This run uses the ASAP7 PDK with modified .lib files. The gates' delay, capacitance and power values were changed, so the results differ from those of the original ASAP7. The other PDK files (.lef, .gds, wire RC) are unchanged.

[config.mk]
export PLATFORM = asap7
export DESIGN_NAME = hazard_ctrl
export DESIGN_NICKNAME = d
export VERILOG_FILES = /design/src/rtl/hazard_ctrl.sv
export SDC_FILE = /design/constraint.sdc
export NUM_CORES = 1
export LEC_CHECK = 0
export ABC_AREA = 1
export ABC_CLOCK_PERIOD_IN_PS = 429
export BUFFER_PORTS_ARGS = -buffer_cell BUFx4_ASAP7_75t_R
export CAP_MARGIN = 20
export CELL_PAD_IN_SITES_DETAIL_PLACEMENT = 1
export CELL_PAD_IN_SITES_GLOBAL_PLACEMENT = 1
export CORE_MARGIN = 1
export CORE_UTILIZATION = 33
export CORNER = TC
export CTS_CLUSTER_SIZE = 10
export DETAILED_ROUTE_END_ITERATION = 10
export HOLD_SLACK_MARGIN = 2.0
export PLACE_DENSITY_LB_ADDON = 0.1
export SYNTH_ARGS = -nofsm -noshare
export SYNTH_HDL_FRONTEND = slang
export SYNTH_SLANG_ARGS = --single-unit
export TC_NLDM_LIB_FILES = /design/modified/asap7sc7p5t_AO_RVT_TT_nldm_211120.lib /design/modified/asap7sc7p5t_INVBUF_RVT_TT_nldm_220122.lib /design/modified/asap7sc7p5t_OA_RVT_TT_nldm_211120.lib /design/modified/asap7sc7p5t_SIMPLE_RVT_TT_nldm_211120.lib /design/modified/asap7sc7p5t_SEQ_RVT_TT_nldm_220123.lib
[constraint.sdc]
# times in ps, capacitances in fF
create_clock -name clk_i -period 429 [get_ports clk_i]
set_input_delay 21.45 -clock clk_i [delete_from_list [all_inputs] [get_ports clk_i]]
set_output_delay 21.45 -clock clk_i [all_outputs]
set_load 5 [all_outputs]
[src/rtl/hazard_ctrl.sv]
// Pipeline hazard controller: per-register Normal/Stall/Flush modes for dmem waits, mul/div, branches and load-use.
// Optional perf counters (stall cycles, IF/ID flushes) are built when HAZARD_PERF_EN is defined.
module hazard_ctrl #(
  parameter int MULDIV_LAT = 4
) (
  input  logic       clk_i,
  input  logic       rst_i,
  input  logic [4:0] id_rs1_i,
  input  logic [4:0] id_rs2_i,
  input  logic       id_rs1_used_i,
  input  logic       id_rs2_used_i,
  input  logic [4:0] ex_rd_i,
  input  logic       ex_mem_read_i,
  input  logic       ex_branch_taken_i,
  input  logic       ex_muldiv_start_i,
  input  logic       dmem_busy_i,
  output logic [1:0] pc_mode_o,
  output logic [1:0] if_id_mode_o,
  output logic [1:0] id_ex_mode_o,
  output logic [1:0] ex_mem_mode_o,
  output logic [1:0] mem_wb_mode_o
`ifdef HAZARD_PERF_EN
  ,
  output logic [31:0] stall_cycles_o,
  output logic [31:0] flush_events_o
`endif
);

  localparam logic [1:0] MODE_NORMAL = 2'b00;
  localparam logic [1:0] MODE_STALL  = 2'b01;
  localparam logic [1:0] MODE_FLUSH  = 2'b10;

  typedef enum logic {
    RUN,
    MULDIV
  } state_t;

  state_t     state;
  logic [3:0] cnt;
  logic       load_use;

  // ID reads a register the load in EX has not produced yet; x0 never creates a hazard.
  assign load_use = ex_mem_read_i && (ex_rd_i != 5'd0) &&
                    ((id_rs1_used_i && (id_rs1_i == ex_rd_i)) ||
                     (id_rs2_used_i && (id_rs2_i == ex_rd_i)));

  always_comb begin
    pc_mode_o     = MODE_NORMAL;
    if_id_mode_o  = MODE_NORMAL;
    id_ex_mode_o  = MODE_NORMAL;
    ex_mem_mode_o = MODE_NORMAL;
    mem_wb_mode_o = MODE_NORMAL;
    if (rst_i) begin
      pc_mode_o     = MODE_FLUSH;
      if_id_mode_o  = MODE_FLUSH;
      id_ex_mode_o  = MODE_FLUSH;
      ex_mem_mode_o = MODE_FLUSH;
      mem_wb_mode_o = MODE_FLUSH;
    end else if (dmem_busy_i) begin
      pc_mode_o     = MODE_STALL;
      if_id_mode_o  = MODE_STALL;
      id_ex_mode_o  = MODE_STALL;
      ex_mem_mode_o = MODE_STALL;
      mem_wb_mode_o = MODE_FLUSH;
    end else if ((state == RUN && ex_muldiv_start_i) ||
                 (state == MULDIV && cnt != 4'd0)) begin
      // The mul/div holds EX; a bubble drains into MEM while WB retires normally.
      pc_mode_o     = MODE_STALL;
      if_id_mode_o  = MODE_STALL;
      id_ex_mode_o  = MODE_STALL;
      ex_mem_mode_o = MODE_FLUSH;
    end else if (state == MULDIV) begin
      // Release cycle: the finished result moves on, everything Normal.
      pc_mode_o     = MODE_NORMAL;
    end else if (ex_branch_taken_i) begin
      // Wrong-path instructions in IF and ID are squashed, which also masks any load-use.
      if_id_mode_o  = MODE_FLUSH;
      id_ex_mode_o  = MODE_FLUSH;
    end else if (load_use) begin
      pc_mode_o     = MODE_STALL;
      if_id_mode_o  = MODE_STALL;
      id_ex_mode_o  = MODE_FLUSH;
    end
  end

  // State register stage
  always_ff @(posedge clk_i) begin
    if (rst_i) begin
      state <= RUN;
      cnt   <= 4'd0;
    end else if (!dmem_busy_i) begin
      case (state)
        RUN: begin
          if (ex_muldiv_start_i) begin
            state <= MULDIV;
            cnt   <= 4'(MULDIV_LAT - 1);
          end
        end
        MULDIV: begin
          if (cnt != 4'd0) cnt <= cnt - 4'd1;
          else             state <= RUN;
        end
        default: state <= RUN;
      endcase
    end
  end

`ifdef HAZARD_PERF_EN
  // Perf counter stage
  always_ff @(posedge clk_i) begin
    if (rst_i) begin
      stall_cycles_o <= 32'd0;
      flush_events_o <= 32'd0;
    end else begin
      if (pc_mode_o == MODE_STALL)    stall_cycles_o <= stall_cycles_o + 32'd1;
      if (if_id_mode_o == MODE_FLUSH) flush_events_o <= flush_events_o + 32'd1;
    end
  end
`endif

endmodule
[asap7_excerpts/config.mk]
# Excerpt of asap7/config.mk
# A value set with ?= is a default, which the design's own settings replace.
export DONT_USE_CELLS          = *x1p*_ASAP7* *xp*_ASAP7*
export DONT_USE_CELLS          += SDF* ICG*
export IO_PLACER_H             ?= M4
export IO_PLACER_V             ?= M5
export MIN_ROUTING_LAYER       ?= M2
export MIN_CLK_ROUTING_LAYER   ?= M4
export MAX_ROUTING_LAYER       ?= M7
[asap7_excerpts/tech.lef]
# Excerpt of asap7/lef/asap7_tech_1x_201209.lef
LAYER M1
  TYPE ROUTING ;
  DIRECTION VERTICAL ;
  PITCH 0.036 ;
  WIDTH 0.018 ;
END M1
LAYER M2
  TYPE ROUTING ;
  DIRECTION HORIZONTAL ;
  WIDTH 0.018 ;
  PITCH 0.045 0.036 ;
END M2
LAYER M3
  TYPE ROUTING ;
  DIRECTION VERTICAL ;
  PITCH 0.036 ;
  WIDTH 0.018 ;
END M3
LAYER M4
  TYPE ROUTING ;
  DIRECTION HORIZONTAL ;
  PITCH 0.048 ;
  WIDTH 0.024 ;
END M4
LAYER M5
  TYPE ROUTING ;
  DIRECTION VERTICAL ;
  PITCH 0.048 ;
  WIDTH 0.024 ;
END M5
LAYER M6
  TYPE ROUTING ;
  DIRECTION HORIZONTAL ;
  PITCH 0.064 ;
  WIDTH 0.032 ;
END M6
LAYER M7
  TYPE ROUTING ;
  DIRECTION VERTICAL ;
  PITCH 0.064 ;
  WIDTH 0.032 ;
  TYPE ROUTING ;
  DIRECTION VERTICAL ;
END M7
# Excerpt of asap7/lef/asap7sc7p5t_28_R_1x_220121a.lef
SITE asap7sc7p5t
  CLASS CORE ;
  SIZE 0.054 BY 0.270 ;
END asap7sc7p5t
[asap7_excerpts/setRC.tcl]
# Excerpt of asap7/setRC.tcl
# Resistance in kohm and capacitance in fF, per um of wire. Final timing uses extracted values instead.
set_layer_rc -layer M2 -resistance 4.62311E-02 -capacitance 1.84542E-01
set_layer_rc -layer M3 -resistance 3.63251E-02 -capacitance 1.53955E-01
set_layer_rc -layer M4 -resistance 2.03083E-02 -capacitance 1.89434E-01
set_layer_rc -layer M5 -resistance 1.93005E-02 -capacitance 1.71593E-01
set_layer_rc -layer M6 -resistance 1.18619E-02 -capacitance 1.76146E-01
set_layer_rc -layer M7 -resistance 1.25311E-02 -capacitance 1.47030E-01
set_wire_rc -signal -resistance 3.23151E-02 -capacitance 1.73323E-01
set_wire_rc -clock -resistance 5.13971E-02 -capacitance 1.44549E-01
[asap7_excerpts/modified/cells.lib]
/* modified .lib: these are not the original PDK's values */
/* Excerpt of the modified library that the flow read. Cells: for some kinds of gate, the type with
   the most total area after synthesis (run 1). It also covers part of the worst setup path after
   synthesis (run 1). Some of that path's arcs have their delay table, with only the index points
   near the path's slews and loads. Of an arc's conditions, only those that set its delay on the
   path are kept. Further tables are examples, with their first few index points only. All files
   have the units and conditions of the first. Other cells, attributes and tables are omitted. */
/* /design/modified/asap7sc7p5t_AO_RVT_TT_nldm_211120.lib (modified) */
library (asap7sc7p5t_AO_RVT_TT_nldm_211120) {
  delay_model : table_lookup;
  capacitive_load_unit (1,ff);
  leakage_power_unit : "1pW";
  time_unit : "1ps";
  voltage_unit : "1V";
  nom_voltage : 0.7;
  lu_table_template (delay_template_7x7_x1) {
    variable_1 : input_net_transition;
    variable_2 : total_output_net_capacitance;
  }
  cell (AOI21x1_ASAP7_75t_R) {
    area : 0.11664;
    leakage_power () {
      value : 325.015;
    }
    pin (Y) {
      direction : output;
      function : "(!A1 * !B) + (!A2 * !B)";
      timing () {
        related_pin : "A2";
        timing_sense : negative_unate;
        timing_type : combinational;
        cell_rise (delay_template_7x7_x1) {
          index_1 ("10, 20, 40, 80");
          index_2 ("2.88, 5.76");
          values ( \
            "25.3218, 39.4117", \
            "28.7497, 42.8333", \
            "35.0769, 49.5442", \
            "44.6625, 61.6939" \
          );
        }
      }
    }
    pin (A1) {
      direction : input;
      capacitance : 1.26827;
      rise_capacitance : 1.25267;
      fall_capacitance : 1.26827;
    }
    pin (A2) {
      direction : input;
      capacitance : 1.09815;
      rise_capacitance : 1.09815;
      fall_capacitance : 1.09721;
    }
    pin (B) {
      direction : input;
      capacitance : 1.29318;
      rise_capacitance : 1.29318;
      fall_capacitance : 1.29094;
    }
  }
}
/* /design/modified/asap7sc7p5t_INVBUF_RVT_TT_nldm_220122.lib (modified) */
library (asap7sc7p5t_INVBUF_RVT_TT_nldm_211120) {
  lu_table_template (delay_template_7x7_x1) {
    variable_1 : input_net_transition;
    variable_2 : total_output_net_capacitance;
  }
  cell (BUFx2_ASAP7_75t_R) {
    area : 0.0729;
    leakage_power () {
      value : 253.752;
    }
    pin (Y) {
      direction : output;
      function : "A";
      timing () {
        related_pin : "A";
        timing_sense : positive_unate;
        timing_type : combinational;
        cell_fall (delay_template_7x7_x1) {
          index_1 ("40, 80, 160");
          index_2 ("2.88, 5.76");
          values ( \
            "41.4428, 47.9951", \
            "52.7554, 59.645", \
            "68.454, 75.8426" \
          );
        }
      }
    }
    pin (A) {
      direction : input;
      capacitance : 0.480851;
      rise_capacitance : 0.480851;
      fall_capacitance : 0.480807;
    }
  }
  cell (INVx1_ASAP7_75t_R) {
    area : 0.04374;
    leakage_power () {
      value : 77.7614;
    }
    pin (Y) {
      direction : output;
      function : "!A";
    }
    pin (A) {
      direction : input;
      capacitance : 0.787309;
      rise_capacitance : 0.787309;
      fall_capacitance : 0.786952;
    }
  }
  cell (INVx4_ASAP7_75t_R) {
    area : 0.08748;
    pin (Y) {
      direction : output;
      function : "!A";
      timing () {
        related_pin : "A";
        timing_sense : negative_unate;
        timing_type : combinational;
        cell_rise (delay_template_7x7_x1) {
          index_1 ("80, 160");
          index_2 ("2.88, 5.76");
          values ( \
            "28.79, 39.0645", \
            "38.8194, 53.1886" \
          );
        }
      }
    }
    pin (A) {
      direction : input;
      capacitance : 2.96729;
      rise_capacitance : 2.96685;
      fall_capacitance : 2.96729;
    }
  }
}
/* /design/modified/asap7sc7p5t_OA_RVT_TT_nldm_211120.lib (modified) */
library (asap7sc7p5t_OA_RVT_TT_nldm_211120) {
  lu_table_template (delay_template_7x7_x1) {
    variable_1 : input_net_transition;
    variable_2 : total_output_net_capacitance;
  }
  cell (OAI21x1_ASAP7_75t_R) {
    area : 0.11664;
    leakage_power () {
      value : 236.744;
    }
    pin (Y) {
      direction : output;
      function : "(!A1 * !A2) + (!B)";
      timing () {
        related_pin : "B";
        timing_sense : negative_unate;
        timing_type : combinational;
        when : "(!A1 * A2)";
        cell_fall (delay_template_7x7_x1) {
          index_1 ("40, 80, 160");
          index_2 ("1.44, 2.88, 5.76, 11.52");
          values ( \
            "29.1653, 37.5938, 51.5768, 76.1669", \
            "38.0103, 49.4736, 67.7762, 96.162", \
            "49.4614, 64.6676, 89.3682, 127.805" \
          );
        }
      }
    }
    pin (A1) {
      direction : input;
      capacitance : 0.956664;
      rise_capacitance : 0.956664;
      fall_capacitance : 0.943463;
    }
    pin (A2) {
      direction : input;
      capacitance : 0.819147;
      rise_capacitance : 0.819147;
      fall_capacitance : 0.819083;
    }
    pin (B) {
      direction : input;
      capacitance : 1.07559;
      rise_capacitance : 1.07375;
      fall_capacitance : 1.07559;
    }
  }
}
/* /design/modified/asap7sc7p5t_SIMPLE_RVT_TT_nldm_211120.lib (modified) */
library (asap7sc7p5t_SIMPLE_RVT_TT_nldm_211120) {
  lu_table_template (delay_template_7x7_x1) {
    variable_1 : input_net_transition;
    variable_2 : total_output_net_capacitance;
  }
  power_lut_template (power_template_7x7_x1) {
    variable_1 : input_transition_time;
    variable_2 : total_output_net_capacitance;
  }
  cell (AND2x2_ASAP7_75t_R) {
    area : 0.08748;
    leakage_power () {
      value : 305.563;
    }
    pin (Y) {
      direction : output;
      function : "(A * B)";
      timing () {
        related_pin : "A";
        timing_sense : positive_unate;
        timing_type : combinational;
        cell_rise (delay_template_7x7_x1) {
          index_1 ("5, 10, 20");
          index_2 ("1.44, 2.88, 5.76");
          values ( \
            "29.8248, 35.3245, 44.8797", \
            "31.6839, 37.167, 46.759", \
            "35.2272, 40.7009, 50.2684" \
          );
        }
      }
    }
    pin (A) {
      direction : input;
      capacitance : 0.618657;
      rise_capacitance : 0.618657;
      fall_capacitance : 0.601732;
    }
    pin (B) {
      direction : input;
      capacitance : 0.673692;
      rise_capacitance : 0.673312;
      fall_capacitance : 0.673692;
    }
  }
  cell (NAND2x1_ASAP7_75t_R) {
    area : 0.08748;
    leakage_power () {
      value : 150.539;
    }
    pin (Y) {
      direction : output;
      function : "(!A) + (!B)";
      timing () {
        related_pin : "B";
        timing_sense : negative_unate;
        timing_type : combinational;
        cell_fall (delay_template_7x7_x1) {
          index_1 ("40, 80");
          index_2 ("0.72, 1.44, 2.88");
          values ( \
            "15.3554, 20.11, 27.5688", \
            "19.0175, 25.4516, 35.7243" \
          );
        }
      }
      internal_power () {
        related_pin : "B";
        rise_power (power_template_7x7_x1) {
          index_1 ("5, 10");
          index_2 ("0.72, 1.44, 2.88");
          values ( \
            "0.335438, 0.348782, 0.359589", \
            "0.322242, 0.332696, 0.344789" \
          );
        }
      }
    }
    pin (A) {
      direction : input;
      capacitance : 1.0595;
      rise_capacitance : 1.0595;
      fall_capacitance : 1.02075;
    }
    pin (B) {
      direction : input;
      capacitance : 1.05965;
      rise_capacitance : 1.05806;
      fall_capacitance : 1.05965;
    }
  }
  cell (NOR2x1_ASAP7_75t_R) {
    area : 0.08748;
    leakage_power () {
      value : 132.942;
    }
    pin (Y) {
      direction : output;
      function : "(!A * !B)";
      timing () {
        related_pin : "A";
        timing_sense : negative_unate;
        timing_type : combinational;
        cell_rise (delay_template_7x7_x1) {
          index_1 ("5, 10");
          index_2 ("0.72, 1.44");
          values ( \
            "15.2887, 19.9104", \
            "17.7655, 22.4238" \
          );
        }
      }
    }
    pin (A) {
      direction : input;
      capacitance : 0.991346;
      rise_capacitance : 0.954106;
      fall_capacitance : 0.991346;
    }
    pin (B) {
      direction : input;
      capacitance : 1.00701;
      rise_capacitance : 1.00701;
      fall_capacitance : 1.00456;
    }
  }
  cell (OR2x2_ASAP7_75t_R) {
    area : 0.08748;
    leakage_power () {
      value : 333.413;
    }
    pin (Y) {
      direction : output;
      function : "(A) + (B)";
    }
    pin (A) {
      direction : input;
      capacitance : 0.516851;
      rise_capacitance : 0.505367;
      fall_capacitance : 0.516851;
    }
    pin (B) {
      direction : input;
      capacitance : 0.531179;
      rise_capacitance : 0.531179;
      fall_capacitance : 0.52995;
    }
  }
  cell (OR3x2_ASAP7_75t_R) {
    area : 0.10206;
    pin (Y) {
      direction : output;
      function : "(A) + (B) + (C)";
      timing () {
        related_pin : "A";
        timing_sense : positive_unate;
        timing_type : combinational;
        cell_fall (delay_template_7x7_x1) {
          index_1 ("10, 20");
          index_2 ("2.88, 5.76");
          values ( \
            "42.4595, 49.8765", \
            "45.3619, 52.7837" \
          );
        }
      }
    }
    pin (A) {
      direction : input;
      capacitance : 0.603289;
      rise_capacitance : 0.603289;
      fall_capacitance : 0.602531;
    }
    pin (B) {
      direction : input;
      capacitance : 0.562134;
      rise_capacitance : 0.550536;
      fall_capacitance : 0.562134;
    }
    pin (C) {
      direction : input;
      capacitance : 0.592079;
      rise_capacitance : 0.580273;
      fall_capacitance : 0.592079;
    }
  }
  cell (TIELOx1_ASAP7_75t_R) {
    area : 0.04374;
    leakage_power () {
      value : 3.36085;
    }
    pin (L) {
      direction : output;
      function : "0";
    }
  }
  cell (XNOR2x2_ASAP7_75t_R) {
    area : 0.16038;
    leakage_power () {
      value : 376.094;
    }
    pin (Y) {
      direction : output;
      function : "(A * B) + (!A * !B)";
      timing () {
        related_pin : "A";
        timing_sense : positive_unate;
        timing_type : combinational;
        when : "B";
        cell_rise (delay_template_7x7_x1) {
          index_1 ("5, 10");
          index_2 ("1.44, 2.88");
          values ( \
            "24.5785, 28.7265", \
            "25.8744, 30.0219" \
          );
        }
      }
      internal_power () {
        related_pin : "B";
        when : "!A";
        rise_power (power_template_7x7_x1) {
          index_1 ("5, 10");
          index_2 ("1.44, 2.88, 5.76");
          values ( \
            "0.876547, 0.890577, 0.904363", \
            "0.86946, 0.882909, 0.89619" \
          );
        }
      }
    }
    pin (A) {
      direction : input;
      capacitance : 1.03101;
      rise_capacitance : 1.0265;
      fall_capacitance : 1.03101;
    }
    pin (B) {
      direction : input;
      capacitance : 0.996769;
      rise_capacitance : 0.996769;
      fall_capacitance : 0.885916;
    }
  }
}
/* /design/modified/asap7sc7p5t_SEQ_RVT_TT_nldm_220123.lib (modified) */
library (asap7sc7p5t_SEQ_RVT_TT_nldm_220123) {
  lu_table_template (delay_template_7x7) {
    variable_1 : input_net_transition;
    variable_2 : total_output_net_capacitance;
  }
  power_lut_template (passive_power_template_7x1) {
    variable_1 : input_transition_time;
  }
  cell (DFFHQNx1_ASAP7_75t_R) {
    area : 0.2916;
    leakage_power () {
      value : 631.777;
    }
    pin (QN) {
      direction : output;
      function : "IQN";
      timing () {
        related_pin : "CLK";
        timing_sense : non_unate;
        timing_type : rising_edge;
        cell_fall (delay_template_7x7) {
          index_1 ("5, 10");
          index_2 ("2.88, 5.76, 11.52, 23.04");
          values ( \
            "94.9013, 114.908, 148.125, 209.55", \
            "97.6998, 117.707, 150.915, 212.369" \
          );
        }
      }
    }
    pin (CLK) {
      direction : input;
      capacitance : 0.427262;
      rise_capacitance : 0.42702;
      fall_capacitance : 0.427262;
      internal_power () {
        when : "(!D * !QN)";
        fall_power (passive_power_template_7x1) {
          index_1 ("5, 10");
          values ( \
            "0.791895, 0.787159" \
          );
        }
      }
    }
    pin (D) {
      direction : input;
      capacitance : 0.50294;
      rise_capacitance : 0.50294;
      fall_capacitance : 0.500135;
    }
    ff (IQN,IQNN) {
      clocked_on : "CLK";
      next_state : "!D";
    }
  }
}
(results with the modified .lib)
Word-level counts from Yosys, hierarchy flattened
Index checks and enable logic that the tools add are counted.
{"block": "totals", "register_bits": 5, "latch_bits": 0, "ram_bits": 0, "mem_bits_ro": 0, "in_bits": 23, "out_inout_bits": 10, "elab_cells": 48, "mem_count": 0}
{"block": "op_classes", "add_sub_neg": 1, "mul": 0, "div": 0, "order_cmp": 0, "n_eq_ne": 4, "n_shift": 0, "n_mux": 28, "bitwise": 2, "n_reduce_logical": 11}
{"op": "2-bit two-way mux", "n": 17}
{"op": "5-bit == test", "n": 2}
{"op": "4-bit two-way mux", "n": 2}
{"op": "4-bit case mux with 2 select lines", "n": 1}
{"op": "1-bit two-way mux", "n": 7}
{"op": "1-bit logical AND", "n": 6}
{"op": "5-bit nonzero test", "n": 1}
{"op": "4-bit nonzero test", "n": 1}
{"op": "4-bit by 1-bit subtractor with 4-bit output, second input constant", "n": 1}
{"op": "3-bit AND reduction", "n": 1}
{"op": "1-bit logical OR", "n": 2}
{"op": "2-bit by 1-bit inequality test with 1-bit output, second input constant", "n": 1}
{"op": "2-bit inequality test, second input constant", "n": 1}
{"op": "1-bit NOT", "n": 2}
{"op": "1-bit case mux with 2 select lines", "n": 1}

Depth between registers and ports, before layout
Gate-level depths: netlist (run 1).
{"block": "logic_depth", "ltp_word": 10, "depth_mapped": 7, "mapped_depth_nobuf": 6}

Least setup slack after synthesis (run 1)
OpenSTA, ideal clock, no wires.
{"block": "synth_timing", "path_kind": "reg2out", "startpoint": "reg state", "endpoint": "out pc_mode_o[0]", "arrival_time_ps": 352.7, "setup_slack_ps": 54.8, "path_stages_with_launch": 7, "path_buffers": 1, "path_cell_list": "DFFHQNx1 -> INVx4 -> NAND2x1 -> OR3x2 -> AOI21x1 -> OAI21x1 -> BUFx2"}
{"block": "synth_between", "elab_chain_len": 6, "word_cells_on_any_way": 8, "classes_between": "mux: 4; bitwise: 1; reduce/logical: 3"}
{"element": "start: declaration", "line_no": "38", "source": "state_t state;"}
{"element": "start signal: assignment", "line_no": "89", "source": "state <= RUN;"}
{"element": "start signal: assignment", "line_no": "95", "source": "state <= MULDIV;"}
{"element": "start signal: assignment", "line_no": "101", "source": "else state <= RUN;"}
{"element": "1-bit NOT"}
{"element": "1-bit logical AND", "line_no": "65", "source": "end else if ((state == RUN && ex_muldiv_start_i) ||"}
{"element": "1-bit logical OR", "line_no": "65"}
{"element": "1-bit two-way mux (*)", "line_no": "65"}
{"element": "1-bit two-way mux (*)", "line_no": "59", "source": "end else if (dmem_busy_i) begin"}
{"element": "2-bit two-way mux (*)", "line_no": "53", "source": "if (rst_i) begin"}
{"element": "end: declaration", "line_no": "17", "source": "output logic [1:0] pc_mode_o,"}
Mark *: on every way between the ends. The rest lies on a longest branch, timed or not.

Final worst setup path (run 1)
Ends and elaborated chain as after synthesis.

Use of the excerpt's cells after synthesis (run 1)
{"cell": "DFFHQNx1", "n": 5, "total_area_um2": 1.458}
{"cell": "XNOR2x2", "n": 7, "total_area_um2": 1.123}
{"cell": "NAND2x1", "n": 9, "total_area_um2": 0.787}
{"cell": "AOI21x1", "n": 5, "total_area_um2": 0.583}
{"cell": "OAI21x1", "n": 4, "total_area_um2": 0.467}
{"cell": "NOR2x1", "n": 3, "total_area_um2": 0.262}
{"cell": "BUFx2", "n": 3, "total_area_um2": 0.219}
{"cell": "INVx1", "n": 4, "total_area_um2": 0.175}
{"cell": "OR2x2", "n": 2, "total_area_um2": 0.175}
{"cell": "OR3x2", "n": 1, "total_area_um2": 0.102}
{"cell": "AND2x2", "n": 1, "total_area_um2": 0.087}
{"cell": "INVx4", "n": 1, "total_area_um2": 0.087}
{"cell": "TIELOx1", "n": 1, "total_area_um2": 0.044}
{"cell": "types not in the excerpt (13)", "n": 24, "total_area_um2": 2.814}
{"cell": "all cells", "n": 70, "total_area_um2": 8.384}

Worst setup path after synthesis (run 1), arc by arc
OpenSTA, ideal clock, no wires.
{"block": "synth_path_start", "path_kind": "reg2out", "launch_clock_arrival_ps": 0.0}
{"cell": "DFFHQNx1", "arc": "CLK to QN", "edges": "rise to fall", "in_slew_ps": 0.0, "fanout": 4, "load_fF": 5.87, "cell_delay_ps": 112.8}
{"cell": "INVx4", "arc": "A to Y", "edges": "fall to rise", "in_slew_ps": 86.7, "fanout": 6, "load_fF": 4.59, "cell_delay_ps": 35.9}
{"cell": "NAND2x1", "arc": "B to Y", "edges": "rise to fall", "in_slew_ps": 42.2, "fanout": 1, "load_fF": 0.60, "cell_delay_ps": 14.8}
{"cell": "OR3x2", "arc": "A to Y", "edges": "fall to fall", "in_slew_ps": 17.1, "fanout": 5, "load_fF": 3.64, "cell_delay_ps": 46.5}
{"cell": "AOI21x1", "arc": "A2 to Y", "edges": "fall to rise", "in_slew_ps": 24.9, "fanout": 2, "load_fF": 3.32, "cell_delay_ps": 32.5}
{"cell": "OAI21x1", "arc": "B to Y", "edges": "rise to fall", "in_slew_ps": 53.2, "fanout": 2, "load_fF": 5.48, "cell_delay_ps": 55.4}
{"cell": "BUFx2", "arc": "A to Y", "edges": "fall to fall", "in_slew_ps": 69.8, "fanout": 1, "load_fF": 5.00, "cell_delay_ps": 54.9}
{"block": "synth_path_end", "arrival_time_ps": 352.7, "t_required_ps": 407.5, "setup_slack_ps": 54.8}

(results with the modified .lib)
==> out/metrics.yaml, run 1 <==
power_and_ir_drop:
  vdd_ir_drop_max_mv: 3.33
  p_switching_mw: 0.0241
  totalPowerFinal_mw: 0.0825
  intPower_mw: 0.0584
  power_leakage_nw: 19.8
  pwr-share-comb: 0.508
  p_seq_frac: 0.284
  power_frac_clock: 0.208
  swShare: 0.292
  power.density_nw_per_um2: 6590
logic_synthesis:
  avgSynthCellArea_um2: 0.120
  synth_seq_cells: 5
  synthCells: 70
  ys_seq_area_frac: 0.174
  synth_top_area_share: 0.174
  post-synth-top-area-cell: "DFFHQNx1"
  synthTopCellsByCount: "9 x NAND2x1, 7 x XNOR2x2, 5 x AOI21x1, 5 x DFFHQNx1"
  ys.flop_type: "DFFHQNx1"
  syn_nets: 93
  synthArstFlopShare: 0
  synth_most_common_cell: "NAND2x1"
  syn_area_um2: 8.38
  yosys_warnings: 1
  ys_types: 26
  synth_area_leaders: "DFFHQNx1 17%, XNOR2x2 13%, NAND2x1 9.4%"
sta:
  hold_viol_final: 0
  fin_skew_ps: 2.13
  rsz0062_at_grt: "no"
  clock.fmax_mhz: 2480
  setup_violations: 0
  fin_tns_setup_ps: 0
  tightest_slew_ps: 107
  min_period_over_period: 0.938
  fin_crit_ps: 403
  max_slew_margin: 0.666
  maxSlewViolCount: 0
place:
  port_buffers: 31
  dp_hpwl_um: 157
  globalplace.congestion: 0.479
final_layout:
  fin_nets: 125
  diodes: 0
  drive_gt1_frac: 0.584
  area_growth_pct: 49.4
  fill_cells: 190
worst_setup_path:
  crit_path_start_kind: "flip-flop"
  endpoint_kind: "output port"
  arrival_ps: 381
  path_class: "flip-flop to output port"
  r2r-start: "state"
  worstPathMaxFanout: 6
  worstPathRequired_ps: 408
  critPathLaunch: "state"
clocking:
  clkLatencyLatePin_ps: 44
  cts_buffers: 3
  clock_path_buffers: 2
  htree_levels: 1
  cts.reportedPaths.clkPinSlew_ps: 15
  hold_buffers: 0
  root_buffer: "BUFx2"
  cts_tree: "done"
  postCtsSetupBuffers: 0
  cts.sink_count: 5
  cts-resized-gates: 0
global_routing:
  grt_max_degree: 10
  overflow: 0
  track_usage: 0.0463
  grt_pass1_vias: 788
  grt_pass1_wl_um: 296
routing:
  m2Wirelength_um: 59
  wl_m3_um: 80
  post_drt_wl_per_cell_um: 1.22
  drt_iter0_drc: 0
  antenna_left: 0
  finalWirelength_um: 167
  drc: 0
  num_vias: 686
  first_pass_iters: 1
  wl_m4_um: 15
  vias_per_cell: 5.01
floorplan:
  rows: 18
  io_pins: 33
  die-area_um2: 49.6
  coreArea_um2: 24.1
  start_util: 0.347
  die_h_um: 7.04
  dieWidth_um: 7.04
worst_hold_path:
  min_from: "rst_i"
  hp-class: "input pin to flip-flop"
job:
  drv_cap: 0
status:
  status: "finished, final reports clean"
==> cell type report <==
cell class | instances | area (um2) | share of cell area
sequential | 5 | 1.46 | 0.116
tie | 1 | 0.0437 | 0.00349
clock buffer | 4 | 0.292 | 0.0233
multi-input combinational | 52 | 6.07 | 0.484
timing repair buffer | 31 | 3.16 | 0.253
tap | 36 | 1.05 | 0.0838
inverter | 8 | 0.452 | 0.0361
==> worst max-delay path, stage by stage, from the launching register on <==
cell	delay (ps)
DFFHQNx1	122
INVx4	39
NAND2x1	16
OR3x2	48
AOI21x1	34
OAI21x1	29
BUFx4	48
==> cells in the final DEF, fill, tap and decap left out, types with 2 or more instances in the layout <==
master / count
OAI21x1: 4
NAND3x1: 3
NAND2x1: 9
DFFHQNx1: 5
XOR2x2: 3
INVx1: 4
NOR2x1: 3
OA21x2: 4
AOI21x1: 5
INVx2: 2
AO21x1: 4
BUFx2: 4
XNOR2x2: 7
OR2x2: 2
BUFx4: 31
==> power by group through the flow <==
stage | clock (mW) | sequential [mW] | combinational, mW
detailed placement | 0 | 0.0240 | 0.0422
CTS | 0.0174 | 0.0235 | 0.0423
finish | 0.0172 | 0.0234 | 0.0419
floorplan | 0 | 0.0238 | 0.0296
global route | 0.0188 | 0.0235 | 0.0433
global placement | 0 | 0.0240 | 0.0421
==> per-stage QoR <==
step / hold slack [ps] / worst slack [ps] / util / area, um2 / std cells
2_1_floorplan: 38.4 / 54.8 / - / 8.38 / 70
3_3_place_gp: 59.6 / 82.2 / 0.507 / 12.2 / 133
3_5_place_dp: 60.7 / 76.6 / 0.507 / 12.2 / 133
4_1_cts: 9.19 / 24.8 / 0.519 / 12.5 / 137
5_1_grt: 7.27 / 8.56 / 0.519 / 12.5 / 137
6_report: 9.04 / 26.5 / 0.519 / 12.5 / 137
==> cell families (layout without fill, tap and decap cells) <==
group                     Yosys count  after routing  synth area share
and+or+nand+nor                    22             22             0.266
AOI/OAI and AO/OA                  20             20             0.266
buffers and inverters              12             43            0.0974
xor gates and xnor gates           10             10             0.191
DFF                                 5              5             0.174
other                               1              1           0.00522
==> worst paths after layout <==
check,endpoint,slack [ps],cells past startpoint
max reg2reg,cnt[0],91,5
min,cnt[1],9,2
min reg2reg,cnt[2],89,1
max,pc_mode_o[0],26,6
==> metal layers <==
metal / share of wire / vias up / global-route usage
M1: - / 286 / -
M2: 0.35 / 344 / 0.0810
M3: 0.48 / 40 / 0.0957
M4: 0.090 / 16 / 0.0259
M5: 0.066 / 0 / 0.0247
M6: 0 / 0 / 0
M7: 0 / - / 0
==> sequential cells by signal (all words and copies together) (netlist names) <==
register,flops
state,1
cnt,4
Power figures use the tool's default switching activity.
==> run 2: changes to the inputs <==
--- a/config.mk
+++ b/config.mk
@@ -7,7 +7,7 @@
 export LEC_CHECK = 0
 export ABC_AREA = 1
 export ABC_CLOCK_PERIOD_IN_PS = 429
-export BUFFER_PORTS_ARGS = -buffer_cell BUFx4_ASAP7_75t_R
+export BUFFER_PORTS_ARGS = -buffer_cell BUFx2_ASAP7_75t_R
 export CAP_MARGIN = 20
 export CELL_PAD_IN_SITES_DETAIL_PLACEMENT = 1
 export CELL_PAD_IN_SITES_GLOBAL_PLACEMENT = 1
(results with the modified .lib)
==> run 2 against run 1 <==
  * Worst hold slack better by 4.1 ps
  * Fmax up 1.2%
  * Power down 5.2%
==> out/metrics.yaml, run 2 (synthesis gave the netlist of run 1 again) <==
status:
  status: "finished, final reports clean"
worst_hold_path:
  min_from: "rst_i"
  hp-class: "input pin to flip-flop"
final_layout:
  diodes: 0  # unchanged
  regMostFlops: "cnt"
  largest_register_ffs: 4  # unchanged
  area_growth_pct: 38.6
  multi_input_area_um2: 6.07  # unchanged
  final_common_cell: "BUFx2"
  fin_nets: 125  # unchanged
  drive_gt1_frac: 0.584  # unchanged
  final_area_um2: 11.6  # -7.2%
  final_cell_mix: "35 x BUFx2, 9 x NAND2x1, 7 x XNOR2x2"
  top_regs: "cnt x4, state x1"
  fill_cells: 195  # +2.6%
  seq_area_um2: 1.46  # unchanged
power_and_ir_drop:
  power_leakage_nw: 16.8  # -15%
  power.density_nw_per_um2: 6730  # +2.1%
  p_seq_frac: 0.299  # +0.015
  vdd_ir_drop_max_mv: 2.89  # -13%
  power_frac_clock: 0.222  # +0.014
  intPower_mw: 0.0540  # -7.5%
  pwr-share-comb: 0.479  # -0.029
  swShare: 0.309  # +0.0170
  p_switching_mw: 0.0241  # +0.29%
  totalPowerFinal_mw: 0.0782  # -5.2%
sta:
  fin_crit_ps: 398  # -4.86 ps
  min_period_over_period: 0.927  # -0.0113
  rsz0062_at_grt: "no"
  fin_tns_setup_ps: 0  # unchanged
  setup_violations: 0  # unchanged
  tightest_slew_ps: 106  # -1.18 ps
  hold_viol_final: 0  # unchanged
  clock.fmax_mhz: 2510  # +1.2%
  max_slew_margin: 0.670  # +0.00367
  fin_skew_ps: 2.82  # +0.689 ps
  maxSlewViolCount: 0  # unchanged
floorplan:
  coreArea_um2: 24.1  # unchanged
  rows: 18  # unchanged
  die-area_um2: 49.6  # unchanged
  io_pins: 33  # unchanged
  die_h_um: 7.04  # unchanged
  dieWidth_um: 7.04  # unchanged
  start_util: 0.347  # unchanged
place:
  dp_hpwl_um: 158  # +0.32%
  placed_cell_area_um2: 11.3  # -7.4%
  port_buffers: 31  # unchanged
  globalplace.congestion: 0.486  # +1.4%
clocking:
  cts.sink_count: 5  # unchanged
  cts-resized-gates: 0  # unchanged
  root_buffer: "BUFx2"
  hold_buffers: 0  # unchanged
  cts.reportedPaths.clkPinSlew_ps: 16  # about the same
  htree_levels: 1  # unchanged
  cts_buffers: 3  # unchanged
  clkLatencyLatePin_ps: 45  # about the same
  clock_path_buffers: 2  # unchanged
  postCtsSetupBuffers: 0  # unchanged
  cts_tree: "done"
global_routing:
  grt_pass1_wl_um: 297  # +0.34%
  track_usage: 0.0470  # +0.000694
  grt_max_degree: 10  # unchanged
  grt_pass1_vias: 730  # -7.4%
  overflow: 0  # unchanged
routing:
  antenna_left: 0  # unchanged
  drt_iter0_drc: 3  # +3
  finalWirelength_um: 167  # unchanged
  first_pass_iters: 2  # +1
  drc: 0  # unchanged
  num_vias: 652  # -5.0%
  post_drt_wl_per_cell_um: 1.22  # unchanged
  vias_per_cell: 4.76  # -5.0%
worst_setup_path:
  cp-endpoint: "pc_mode_o[0]"
  crit_path_start_kind: "flip-flop"
  rrSetupSlack_ps: 88  # -4 ps
  endpoint_kind: "output port"
  rr_worst_depth: 5  # unchanged
  r2r-start: "state"
  critPathLaunch: "state"
  worstPathRequired_ps: 408  # about the same
  path_class: "flip-flop to output port"
  arrival_ps: 376  # -5 ps
  worstPathMaxFanout: 6  # unchanged
  r2r-end: "cnt[0]"
job:
  drv_cap: 0  # unchanged
-- run 2: cell types whose count changed in the layout (fill, tap and decap cells not counted) --
cell and change:
BUFx2 +31, BUFx4 -31
-- run 2: layout make-up --
type,instances,share of cell area
tie cells,1,0.00376
repair buffers,31,0.194
well taps,36,0.0903
multi-input cells,52,0.522
clock buffers,4,0.0251
inverters,8,0.0389
flip-flops and latches,5,0.125
-- run 2: metrics by stage --
| stage | util | hold WS [ps] | cells | setup slack (ps) |
|---|---|---|---|---|
| 2_1_floorplan | - | 38.4 | 70 | 54.8 |
| 3_3_place_gp | 0.469 | 64.4 | 133 | 86.3 |
| 3_5_place_dp | 0.469 | 63.5 | 133 | 83.1 |
| 4_1_cts | 0.481 | 13.0 | 137 | 28.1 |
| 5_1_grt | 0.481 | 13.1 | 137 | 16.7 |
| 6_report | 0.481 | 13.1 | 137 | 31.3 |
-- run 2: per-layer routing --
metal	routed length, um	track usage	vias to the layer above
M7	0	0	-
M1	-	-	286
M2	59	0.0845	312
M4	16	0.0275	16
M6	0	0	0
M3	77	0.0886	38
M5	14	0.0324	0
-- run 2: worst min-delay path by stage --
stage	endpoint	depth (start not counted)	slack (ps)
3_3_place_gp	cnt[1]	2	64
5_1_grt	cnt[0]	2	13
6_report	cnt[1]	2	13
3_5_place_dp	cnt[1]	2	64
4_1_cts	cnt[1]	2	13
2_1_floorplan	cnt[0]	2	38
-- run 2: power by group through the flow --
stage               logic [mW]  registers (mW)  clock network, mW
global route            0.0389          0.0235             0.0183
floorplan               0.0296          0.0238                  0
global placement        0.0377          0.0240                  0
CTS                     0.0379          0.0234             0.0176
detailed placement      0.0378          0.0240                  0
finish                  0.0375          0.0234             0.0173
-- run 2: critical path, cell delays in order, from the launching register on --
cell	delay, ps
DFFHQNx1	123
INVx4	38
NAND2x1	16
OR3x2	48
AOI21x1	34
OAI21x1	29
BUFx2	43
==> run 3: changes to the inputs <==
--- a/config.mk
+++ b/config.mk
@@ -9,15 +9,13 @@
 export ABC_CLOCK_PERIOD_IN_PS = 429
 export BUFFER_PORTS_ARGS = -buffer_cell BUFx2_ASAP7_75t_R
 export CAP_MARGIN = 20
-export CELL_PAD_IN_SITES_DETAIL_PLACEMENT = 1
-export CELL_PAD_IN_SITES_GLOBAL_PLACEMENT = 1
 export CORE_MARGIN = 1
-export CORE_UTILIZATION = 33
+export CORE_UTILIZATION = 46
 export CORNER = TC
 export CTS_CLUSTER_SIZE = 10
 export DETAILED_ROUTE_END_ITERATION = 10
 export HOLD_SLACK_MARGIN = 2.0
-export PLACE_DENSITY_LB_ADDON = 0.1
+export PLACE_DENSITY = 0.8
 export SYNTH_ARGS = -nofsm -noshare
 export SYNTH_HDL_FRONTEND = slang
 export SYNTH_SLANG_ARGS = --single-unit
(results with the modified .lib)
==> run 3 against run 2 <==
  * Utilization up 19 points
  * Global-route usage up 0.63 points
  * Die area down 21%
  * Fmax up 0.44%
  * Flip-flop and latch count unchanged
  * Worst setup slack better by 1.8 ps
  * Clock-buffer cell count unchanged
  * Sequential share of layout area up 0.19 points
  * Sequential power about the same
  * Wire length down 8.4%
==> out/metrics.yaml, run 3 (synthesis gave the netlist of run 1 again) <==
status:
  status: "finished, final reports clean"
place:
  globalplace.congestion: 0.464  # -4.5%
  dp_cells: 127  # -4.5%
  port_buffers: 31  # unchanged
  pre_cts_slack_ps: 83.6  # +0.469 ps
  dp_hpwl_um: 145  # -8.1%
final_layout:
  largest_register_ffs: 4  # unchanged
  final_common_cell: "BUFx2"
  diodes: 0  # unchanged
  fill_cells: 117  # -40%
  final_cell_mix: "35 x BUFx2, 9 x NAND2x1, 7 x XNOR2x2"
  area_growth_pct: 36.5
  fin_cells: 131  # -4.4%
  regMostFlops: "cnt"
  fin_nets: 125  # unchanged
  top_regs: "cnt x4, state x1"
  drive_gt1_frac: 0.584  # unchanged
power_and_ir_drop:
  vdd_ir_drop_max_mv: 2.21  # -23%
  totalPowerFinal_mw: 0.0778  # -0.45%
  power.density_nw_per_um2: 6800  # +1.1%
  power_leakage_nw: 16.8  # unchanged
worst_hold_path:
  min_from: "rst_i"
  hp-class: "input pin to flip-flop"
worst_setup_path:
  arrival_ps: 374  # -2 ps
  worstPathBufferInverterCount: 2  # unchanged
  crit_chain: "INVx4, NAND2x1, OR3x2, AOI21x1, OAI21x1, BUFx2"
  endpoint_kind: "output port"
  crit_slowest_cell: "DFFHQNx1"
  path_class: "flip-flop to output port"
  critPathLaunch: "state"
  worstPathRequired_ps: 408  # about the same
  r2r-start: "state"
  critical-path-max-stage-delay_ps: 122  # about the same
  crit_path_start_kind: "flip-flop"
  path_delay_family: "flip-flops"
  worstPathMaxFanout: 6  # unchanged
floorplan:
  start_util: 0.491  # +0.144
  rows: 15  # -3
  die_h_um: 6.27  # -11%
  coreArea_um2: 17.1  # -29%
  dieWidth_um: 6.27  # -11%
  die-area_um2: 39.3  # -21%
  io_pins: 33  # unchanged
sta:
  holdWs_ps: 12.9  # -0.211 ps
  worst_slack_ps: 33.1  # +1.76 ps
  maxSlewViolCount: 0  # unchanged
  fin_tns_setup_ps: 0  # unchanged
  min_period_over_period: 0.923  # -0.00410
  tightest_slew_ps: 108  # +2.63 ps
  clock.fmax_mhz: 2530  # +0.44%
  fin_skew_ps: 1.72  # -1.10 ps
  fin_crit_ps: 396  # -1.76 ps
  hold_viol_final: 0  # unchanged
  setup_violations: 0  # unchanged
  rsz0062_at_grt: "no"
  max_slew_margin: 0.662  # -0.00821
job:
  drv_cap: 0  # unchanged
routing:
  finalWirelength_um: 153  # -8.4%
  vias_per_cell: 5.05  # +6.0%
  num_vias: 661  # +1.4%
  first_pass_iters: 3  # +1
  antenna_left: 0  # unchanged
  post_drt_wl_per_cell_um: 1.17  # -4.2%
  drc: 0  # unchanged
  drt_iter0_drc: 6  # +3
clocking:
  cts-resized-gates: 0  # unchanged
  cts.reportedPaths.clkPinSlew_ps: 14  # -2 ps
  clkLatencyLatePin_ps: 44  # about the same
  postCtsSetupBuffers: 0  # unchanged
  root_buffer: "BUFx2"
  htree_levels: 1  # unchanged
  cts_tree: "done"
  clock_path_buffers: 2  # unchanged
  cts_buffers: 3  # unchanged
  cts.sink_count: 5  # unchanged
  hold_buffers: 0  # unchanged
global_routing:
  overflow: 0  # unchanged
  grt_pass1_vias: 725  # -0.68%
  track_usage: 0.0533  # +0.00631
  grt_max_degree: 10  # unchanged
  grt_pass1_wl_um: 259  # -13%
## run 3: metrics by stage
| stage | area [um2] | util |
|---|---|---|
| finish | 11.4 | 0.671 |
| global route | 11.4 | 0.671 |
| CTS | 11.4 | 0.671 |
| detailed placement | 11.2 | 0.654 |
| global placement | 11.2 | 0.654 |
| floorplan | 8.38 | - |
## run 3: layout make-up
cell class | count | area (um2) | share of cell area
Clock buffer | 4 | 0.292 | 0.0255
Inverter | 8 | 0.452 | 0.0395
Multi-Input combinational cell | 52 | 6.07 | 0.530
Sequential cell | 5 | 1.46 | 0.127
Tap cell | 30 | 0.875 | 0.0764
Tie cell | 1 | 0.0437 | 0.00382
Timing Repair Buffer | 31 | 2.26 | 0.197
## run 3: per-layer routing
| metal | GRT usage | share of wire | vias up | routed length (um) |
|---|---|---|---|---|
| M1 | - | - | 286 | - |
| M2 | 0.106 | 0.34 | 315 | 52 |
| M3 | 0.0922 | 0.39 | 40 | 60 |
| M4 | 0.0333 | 0.10 | 20 | 16 |
| M5 | 0.0341 | 0.16 | 0 | 24 |
| M6 | 0 | 0 | 0 | 0 |
| M7 | 0 | 0 | - | 0 |
## run 3: power by group
part	internal [mW]	total (mW)	switching, mW
combinational	0.0206	0.0374	0.0168
clock	0.0119	0.0169	0.00496
sequential	0.0215	0.0235	0.00202
total	0.0541	0.0778	0.0238
## run 3: worst paths after layout
| check | end | slack [ps] | cells past startpoint |
|---|---|---|---|
| worst max register to register | cnt[1] | 92 | 5 |
| worst min register to register | cnt[2] | 89 | 1 |
| worst max-delay path | if_id_mode_o[0] | 33 | 6 |
| worst min-delay path | cnt[0] | 13 | 2 |
